===== config.mk =====
export PLATFORM = asap7
export DESIGN_NAME = gesture_packet_tx
export DESIGN_NICKNAME = d
export VERILOG_FILES = /design/src/rtl/gesture_packet_tx.sv
export SDC_FILE = /design/constraint.sdc
export NUM_CORES = 1
export LEC_CHECK = 0
export BUFFER_PORTS_ARGS = -buffer_cell BUFx4_ASAP7_75t_R
export CORE_MARGIN = 1
export CORE_UTILIZATION = 52
export CORNER = BC
export CTS_CLUSTER_DIAMETER = 20
export CTS_CLUSTER_SIZE = 40
export DETAILED_ROUTE_END_ITERATION = 6
export HOLD_SLACK_MARGIN = 10.0
export PLACE_DENSITY = 0.77
export RECOVER_POWER = 25
export REMOVE_ABC_BUFFERS = 1
export SLEW_MARGIN = 25
export SYNTH_ARGS = -nofsm -noshare
export SYNTH_HDL_FRONTEND = slang
export SYNTH_SLANG_ARGS = --single-unit

===== constraint.sdc =====
# times in ps, capacitances in fF
create_clock -name clk -period 180 [get_ports clk]
set_clock_uncertainty 20 [all_clocks]
set_input_delay 36 -clock clk [delete_from_list [all_inputs] [get_ports clk]]
set_output_delay 36 -clock clk [all_outputs]
set_load 5 [all_outputs]

===== src/rtl/gesture_packet_tx.sv =====
// Gesture result packet transmitter: on a rising result flag, latches a BYTE_NUM-byte
// word and sends it MSB byte first as back-to-back 8N1 UART frames.
module gesture_packet_tx #(
    parameter int CLK_FREQ = 24_000_000,
    parameter int BAUD     = 115200,
    parameter int BYTE_NUM = 6
) (
    input  logic                  clk,
    input  logic                  rst_n,
    input  logic [BYTE_NUM*8-1:0] pi_data,
    input  logic                  pi_flag,
    output logic                  tx,
    output logic                  busy,
    output logic                  done
);

    localparam int BAUD_DIV = CLK_FREQ / BAUD;
    localparam int BDW      = (BAUD_DIV > 1) ? $clog2(BAUD_DIV) : 1;
    localparam int BCW      = (BYTE_NUM > 1) ? $clog2(BYTE_NUM) : 1;
    localparam int W        = BYTE_NUM * 8;

    localparam logic [BDW-1:0] BAUD_LAST = BDW'(BAUD_DIV - 1);
    localparam logic [BCW-1:0] BYTE_LAST = BCW'(BYTE_NUM - 1);

    typedef enum logic [1:0] {
        S_IDLE,
        S_START,
        S_DATA,
        S_STOP
    } state_t;

    state_t         state_q;
    logic [BDW-1:0] baud_cnt_q;
    logic [2:0]     bit_cnt_q;
    logic [BCW-1:0] byte_cnt_q;
    logic [W-1:0]   shift_q;
    logic           pi_flag_q;
    logic           last_q;
    logic           tx_q;
    logic           busy_q;
    logic           done_q;

    logic           trigger;
    logic           bit_end;
    logic [7:0]     cur_byte;

    assign trigger  = pi_flag & ~pi_flag_q;
    assign bit_end  = (baud_cnt_q == BAUD_LAST);
    assign cur_byte = shift_q[W-1 -: 8];

    assign tx   = tx_q;
    assign busy = busy_q;
    assign done = done_q;

    // Outputs are registered from the current state, so the line, busy and done all
    // trail the FSM by one cycle; bit widths are unaffected because the lag is uniform.
    always_ff @(posedge clk or negedge rst_n) begin
        if (!rst_n) begin
            state_q    <= S_IDLE;
            baud_cnt_q <= '0;
            bit_cnt_q  <= '0;
            byte_cnt_q <= '0;
            shift_q    <= '0;
            pi_flag_q  <= 1'b0;
            last_q     <= 1'b0;
            tx_q       <= 1'b1;
            busy_q     <= 1'b0;
            done_q     <= 1'b0;
        end else begin
            // NOTE: non-blocking assignments let every register below see the
            // pre-edge value of state_q and the counters, regardless of statement order.
            pi_flag_q <= pi_flag;
            last_q    <= 1'b0;
            done_q    <= last_q;
            busy_q    <= (state_q != S_IDLE);

            case (state_q)
                S_START: tx_q <= 1'b0;
                S_DATA:  tx_q <= cur_byte[bit_cnt_q];
                default: tx_q <= 1'b1;
            endcase

            if (state_q != S_IDLE) begin
                baud_cnt_q <= bit_end ? '0 : baud_cnt_q + 1'b1;
            end

            case (state_q)
                S_IDLE: begin
                    if (trigger) begin
                        shift_q    <= pi_data;
                        byte_cnt_q <= '0;
                        bit_cnt_q  <= '0;
                        baud_cnt_q <= '0;
                        state_q    <= S_START;
                    end
                end
                S_START: begin
                    if (bit_end) begin
                        state_q <= S_DATA;
                    end
                end
                S_DATA: begin
                    if (bit_end) begin
                        bit_cnt_q <= bit_cnt_q + 3'd1;
                        if (bit_cnt_q == 3'd7) begin
                            state_q <= S_STOP;
                        end
                    end
                end
                S_STOP: begin
                    if (bit_end) begin
                        // Next byte follows straight after the stop bit, no idle gap.
                        if (byte_cnt_q < BYTE_LAST) begin
                            byte_cnt_q <= byte_cnt_q + 1'b1;
                            shift_q    <= shift_q << 8;
                            state_q    <= S_START;
                        end else begin
                            last_q  <= 1'b1;
                            state_q <= S_IDLE;
                        end
                    end
                end
                default: state_q <= S_IDLE;
            endcase
        end
    end

endmodule


==> metrics.txt, run 1 <==
fin. max-slew vios 0; largest net degree at the start of global routing 32; post-synthesis cell type count 33; Post-DP HPWL roughly 840 um; clock slew at reported path FFs about 16 ps; DR WL M4 around 120 um; Cell Area, Placed just over 70 um2; register area share after synthesis 0.439; P per Cell Area roughly 22000 nW/um2; FF+latch count, synth 69; Hold Crit Class flip-flop to flip-flop; DRC Markers 0; unrepaired setup endpoints after global routing yes; Non-Filler Instances 677; TritonRoute pass-1 iters 4; minimum clock period 204 ps; routed vias/inst 6.95; first-pass GRT wire length around 2.1 mm; yosys warns 1; Startpoint Class flip-flop; relative slew slack 0.650; post-synth top area share 0.439; gr ovfl total 0; failing checks negative setup slack; maximum clock frequency 4.91 GHz; CP max stage cell DFFASRHQNx1; H-tree depth 3; Mapped Area around 60 um2; clock buffer depth 2; CTS tree done; fill cell count 543; Post-synth top cells 69 x DFFASRHQNx1, 47 x OAI21x1, 46 x OA21x2; Final period util 1.13; Design Area, Final 78.4 um2; Total Wirelength about 1.3 mm; DR iter-0 viols between 100 and 150; I/O pin cnt 54; vias in the first global route ~4400; async set or reset register ratio after synthesis 1.00; CP endpoint kind flip-flop; WL M3 between 600 and 700 um; Pwr Total 1760 uW; fraction of layout cells with a size suffix above 1 0.482; worst slew pin tran 112 ps; row cnt 39; # setup viols final 64; Placer Congestion 0.549; clk root buf BUFx4; wire per inst between 1.5 and 2 um; port bufs 53; CTS Buf Count 9; mean post-synth cell area 0.150 um2; Area Overhead vs Synth 31.6%; clk sink count 69; count leader, synth DFFASRHQNx1; n_diodes 0; die area roughly 160 um2; cell depth of the worst hold path 1; CP peak stage delay 47 ps; Die Wd around 13 um; nets approximately 650; top_reg_cell synth DFFASRHQNx1; Placed Cells 613; FF-to-FF path depth 6; Post-Syn Instances 398; DRT M2 WL roughly 440 um; Worst-Skew Late Latency 46 ps; Worst Slack Setup Final -23.8 ps; WP data required between 150 and 200 ps; Crit path arrival time approximately 220 ps; max cap viols 0; leading area contributor after synthesis DFFASRHQNx1; Peak VDD IR approximately 12 mV; count of final hold-check violations 0; Initial Util 0.532; synth top area cells DFFASRHQNx1 44%, OAI21x1 9.2%, OA211x2 8.6%, AOI21x1 8.0%, OA21x2 7.9%; Core ar. approximately 110 um2; Routed Antenna Nets 0; CP max FO 25; Setup CP Type flip-flop to flip-flop; hold slack about 11 ps; Cell Chain, Critical Path BUFx6f, NOR2x2, AND5x2, OAI21x1, BUFx10, AOI21x1; die span in y around 13 um; vias roughly 4700; run status finished with violations; Tot GR Track Use 0.0973; Lkg Pwr between 0.04 and 0.05 uW
-- worst max-delay path, delay by kind of cell (launching register included) --
family                 cells  cell delay, ps
AO/OA/AOI/OAI              2              27
AND/OR/NAND/NOR            2              42
flip-flops                 1              47
buffers and inverters      2              43
-- area by class of cell --
class                      instances  area (um2)  area share
tap                               78        2.27      0.0290
multi-input combinational        262        29.3       0.374
tie                               69        3.02      0.0385
clock inverter                     1      0.0729    0.000929
clock buffer                      14        1.44      0.0184
inverter                          28        1.27      0.0162
sequential                        69        26.2       0.333
timing repair buffer             156        14.9       0.190
-- routing by layer --
metal | share of wire | track usage
M2 | 0.35 | 0.225
M3 | 0.53 | 0.197
M4 | 0.093 | 0.0259
M5 | 0.029 | 0.0300
M6 | 0 | 0
M7 | 0 | 0
-- placed cells by master, fill, tap and decap left out, types with 2 or more instances in the layout --
cell type	count
XNOR2x2	2
NOR3x1	2
BUFx4f	2
AO21x1	21
BUFx4	62
BUFx10	3
OR3x1	2
NAND2x1	9
OR5x1	2
BUFx2	45
OAI21x1	47
AO32x1	2
NOR2x1	4
TIEHIx1	69
DFFASRHQNx1	69
BUFx3	46
OAI22x1	2
OR2x2	2
INVx3	2
AOI21x1	41
OR4x1	3
OA21x2	46
BUFx6f	11
OA211x2	44
OA31x2	3
OR2x6	2
INVx1	26
AND3x1	9
AND2x2	9
-- state kept, by name (all words and copies together) (netlist names) --
| register | count |
|---|---|
| shift_q | 48 |
| baud_cnt_q | 8 |
| bit_cnt_q | 3 |
| byte_cnt_q | 3 |
| state_q | 2 |
| busy | 1 |
| done | 1 |
| last_q | 1 |
| pi_flag_q | 1 |
| tx | 1 |
-- stage by stage --
| stage | worst slack (ps) | setup TNS, ps | util |
|---|---|---|---|
| floorplan | -354 | -20530 | - |
| global placement | -15.7 | -808 | 0.649 |
| detailed placement | -17.5 | -914 | 0.649 |
| CTS | -18.4 | -953 | 0.686 |
| global route | -25.1 | -1310 | 0.700 |
| finish | -23.8 | -1093 | 0.700 |
-- final timing paths --
| kind | startpoint | endpoint | slack, ps |
|---|---|---|---|
| worst max-delay path | state_q[0] | shift_q[36] | -24 |
| worst min-delay path | last_q | done | 11 |
| worst max register to register | state_q[0] | shift_q[36] | -24 |
| worst min register to register | last_q | done | 11 |
| max in group asynchronous | rst_n | tx | 57 |
| min in group asynchronous | rst_n | baud_cnt_q[7] | 24 |
-- timing repair --
action | 4_1_cts | 5_1_grt
hold endpoints to repair | 48 | 16
pin swaps | 8 | 12
setup endpoints to repair | 63 | 66
setup buffers | 6 | 3
hold buffers | 22 | 16
gates cloned | 2 | 0
gates resized for setup | 11 | 4
-- kinds of logic (layout without fill, tap and decap cells) --
kind of cell	Yosys count	in the layout	share of synthesized area
AND/OR/NAND/NOR	51	51	0.0841
flip-flops	69	69	0.439
AO/OA/AOI/OAI	209	209	0.396
XOR/XNOR	2	2	0.00538
other	1	69	0.000734
buffers and inverters	66	199	0.0746
-- report_power, final --
part           internal, uW  leakage, uW  switching (uW)
clock                   187      0.00114             197
combinational           301       0.0375             250
sequential              713      0.00817             115
total                  1200       0.0468             563
Note: power is estimated with default switching activity, not from simulation.
==> run 2: changes to the inputs <==
--- a/config.mk
+++ b/config.mk
@@ -6,15 +6,13 @@
 export NUM_CORES = 1
 export LEC_CHECK = 0
 export BUFFER_PORTS_ARGS = -buffer_cell BUFx4_ASAP7_75t_R
-export CORE_MARGIN = 1
 export CORE_UTILIZATION = 52
 export CORNER = BC
 export CTS_CLUSTER_DIAMETER = 20
 export CTS_CLUSTER_SIZE = 40
 export DETAILED_ROUTE_END_ITERATION = 6
 export HOLD_SLACK_MARGIN = 10.0
-export PLACE_DENSITY = 0.77
-export RECOVER_POWER = 25
+export PLACE_DENSITY = 0.81
 export REMOVE_ABC_BUFFERS = 1
 export SLEW_MARGIN = 25
 export SYNTH_ARGS = -nofsm -noshare
==> metrics.txt, run 2 (synthesis gave the netlist of run 1 again) <==
Worst Slack Setup Final -22.6 ps (was -23.8 ps); Worst-Skew Late Latency 47 ps (was 46 ps); H-tree depth 3 (unchanged); Crit path arrival time 216 ps (about the same); Initial Util 0.532 (unchanged); registers with the most flip-flops shift_q: 48 flops, baud_cnt_q: 8 flops (unchanged); Area Overhead vs Synth 36.0% (was 31.6%); Routed Antenna Nets 0 (unchanged); count of final hold-check violations 0 (unchanged); largest net degree at the start of global routing 32 (unchanged); cell depth of the worst hold path 5 (was 1); Hold Path Sink shift_q[41] (was done); n_diodes 0 (unchanged); Tot GR Track Use 0.0949 (was 0.0973); port bufs 53 (unchanged); Startpoint Class flip-flop (unchanged); die span in y 12.7 um (unchanged); routed vias/inst 6.89 (was 6.95); worst slew pin tran 96.6 ps (was 112 ps); Total Wirelength 1.29 mm (was 1.25 mm); WP data required 193 ps (was 192 ps); # setup viols final 61 (was 64); Setup CP Type flip-flop to flip-flop (unchanged); clock buffer depth 2 (unchanged); P per Cell Area 22200 nW/um2 (was 22500 nW/um2); I/O pin cnt 54 (unchanged); CTS Buf Count 9 (unchanged); Placer Congestion 0.564 (was 0.549); Largest register FFs 48 (unchanged); CP peak stage delay 51 ps (was 47 ps); DR WL M4 138 um (was 116 um); WL M3 686 um (was 662 um); Worst R2R Setup Slack -23 ps (was -24 ps); CP max FO 6 (was 25); minimum clock period 203 ps (was 204 ps); Post-DP HPWL 853 um (was 839 um); Final period util 1.13 (about the same); unrepaired setup endpoints after global routing yes (unchanged); die area 161 um2 (unchanged); commonest non-fill, non-tap cells in the layout 69 x DFFASRHQNx1, 69 x TIEHIx1, 62 x BUFx4, 53 x BUFx2 (was 69 x DFFASRHQNx1, 69 x TIEHIx1, 62 x BUFx4, 47 x OAI21x1); DR iter-0 viols 129 (was 128); vias 4823 (was 4708); first-pass GRT wire length 2.06 mm (was 2.08 mm); hold slack 10.8 ps (was 11.1 ps); gr ovfl total 0 (unchanged); DRT M2 WL 423 um (was 437 um); DRC Markers 0 (unchanged); max cap viols 0 (unchanged); clk sink count 69 (unchanged); run status finished with violations (unchanged); CP max stage cell DFFASRHQNx1 (unchanged); Cell Chain, Critical Path NOR3x1, AND5x2, OAI21x1, BUFx6f, BUFx10, AOI21x1 (was BUFx6f, NOR2x2, AND5x2, OAI21x1, BUFx10, AOI21x1); final core utilization 0.723 (was 0.700); maximum clock frequency 4.94 GHz (was 4.91 GHz); clock slew at reported path FFs 18 ps (was 16 ps); hold path startpoint pi_data[41] (was last_q); row cnt 39 (unchanged); wire per inst 1.84 um (was 1.85 um); TritonRoute pass-1 iters 4 (unchanged); failing checks negative setup slack (unchanged); Crit Reg-Reg Startpoint baud_cnt_q[1] (was state_q[0]); Biggest register shift_q (unchanged); CP endpoint kind flip-flop (unchanged); Die Wd 12.7 um (unchanged); Peak VDD IR 12.9 mV (was 12.2 mV); vias in the first global route 4511 (was 4412); Lkg Pwr 0.0507 uW (was 0.0468 uW); relative slew slack 0.698 (was 0.650); nets 668 (was 646); fraction of layout cells with a size suffix above 1 0.500 (was 0.482); reg2reg end shift_q[8] (was shift_q[36]); Pwr Total 1800 uW (was 1760 uW); FF-to-FF path depth 6 (unchanged); Hold Crit Class primary input to flip-flop (was flip-flop to flip-flop); CTS tree done (unchanged); fin. max-slew vios 0 (unchanged); Core ar. 112 um2 (unchanged); clk root buf BUFx4 (unchanged)
-- run 2: changes by cell type in the layout (fill, tap and decap cells not counted), sizes merged --
cell / before / now
BUF: 170 / 191
INV: 29 / 31
-- run 2: area by class of cell --
cell class | instances | area, um2
clock buffer | 13 | 1.37
clock inverter | 3 | 0.233
fill | 488 | 31.0
inverter | 28 | 1.27
multi-input combinational | 262 | 29.1
sequential | 69 | 26.2
tap | 78 | 2.27
tie | 69 | 3.02
timing repair buffer | 178 | 17.6
-- run 2: per-stage QoR --
stage	instance area [um2]	TNS (ps)	worst slack [ps]	instances
floorplan	59.4	-20530	-354	428
global placement	73.1	-1081	-21.0	617
finish	81.0	-1125	-22.6	700
detailed placement	73.1	-1114	-22.1	617
global route	81.0	-1377	-26.8	700
CTS	77.9	-973	-19.7	676
-- run 2: metal layers --
layer	part of all wire	global-route usage	vias up
M1	-	-	1801
M2	0.33	0.209	2648
M3	0.53	0.198	332
M4	0.11	0.0281	42
M5	0.032	0.0305	0
M6	0	0	0
M7	0	0	-
-- run 2: how the worst max path moves through the flow --
stage                             start            end
after floorplan              state_q[1]  byte_cnt_q[1]
final                     baud_cnt_q[1]     shift_q[8]
after global placement       state_q[1]     shift_q[8]
after detailed placement     state_q[1]     shift_q[8]
after CTS                    state_q[0]    shift_q[16]
after global routing      baud_cnt_q[2]     shift_q[7]
-- run 2: where the power goes --
part	total [uW]	internal [uW]	leakage, uW	switching, uW
sequential	828	712	0.00817	117
clock	399	187	0.00121	212
combinational	569	313	0.0413	256
total	1800	1210	0.0507	585
-- run 2: worst max-delay path, delay by kind of cell, from the launching register on --
| kind | cells | cell delay (ps) |
|---|---|---|
| simple gates | 2 | 54 |
| compound gates | 2 | 21 |
| flops | 1 | 51 |
| buf+inv | 2 | 37 |
-- run 2: what timing repair did --
action	in CTS	in global routing
setup endpoints to repair	64	63
pin swaps	12	10
hold endpoints to repair	60	11
hold buffers	39	11
gates cloned	0	7
setup buffers	5	6
gates resized for setup	3	30
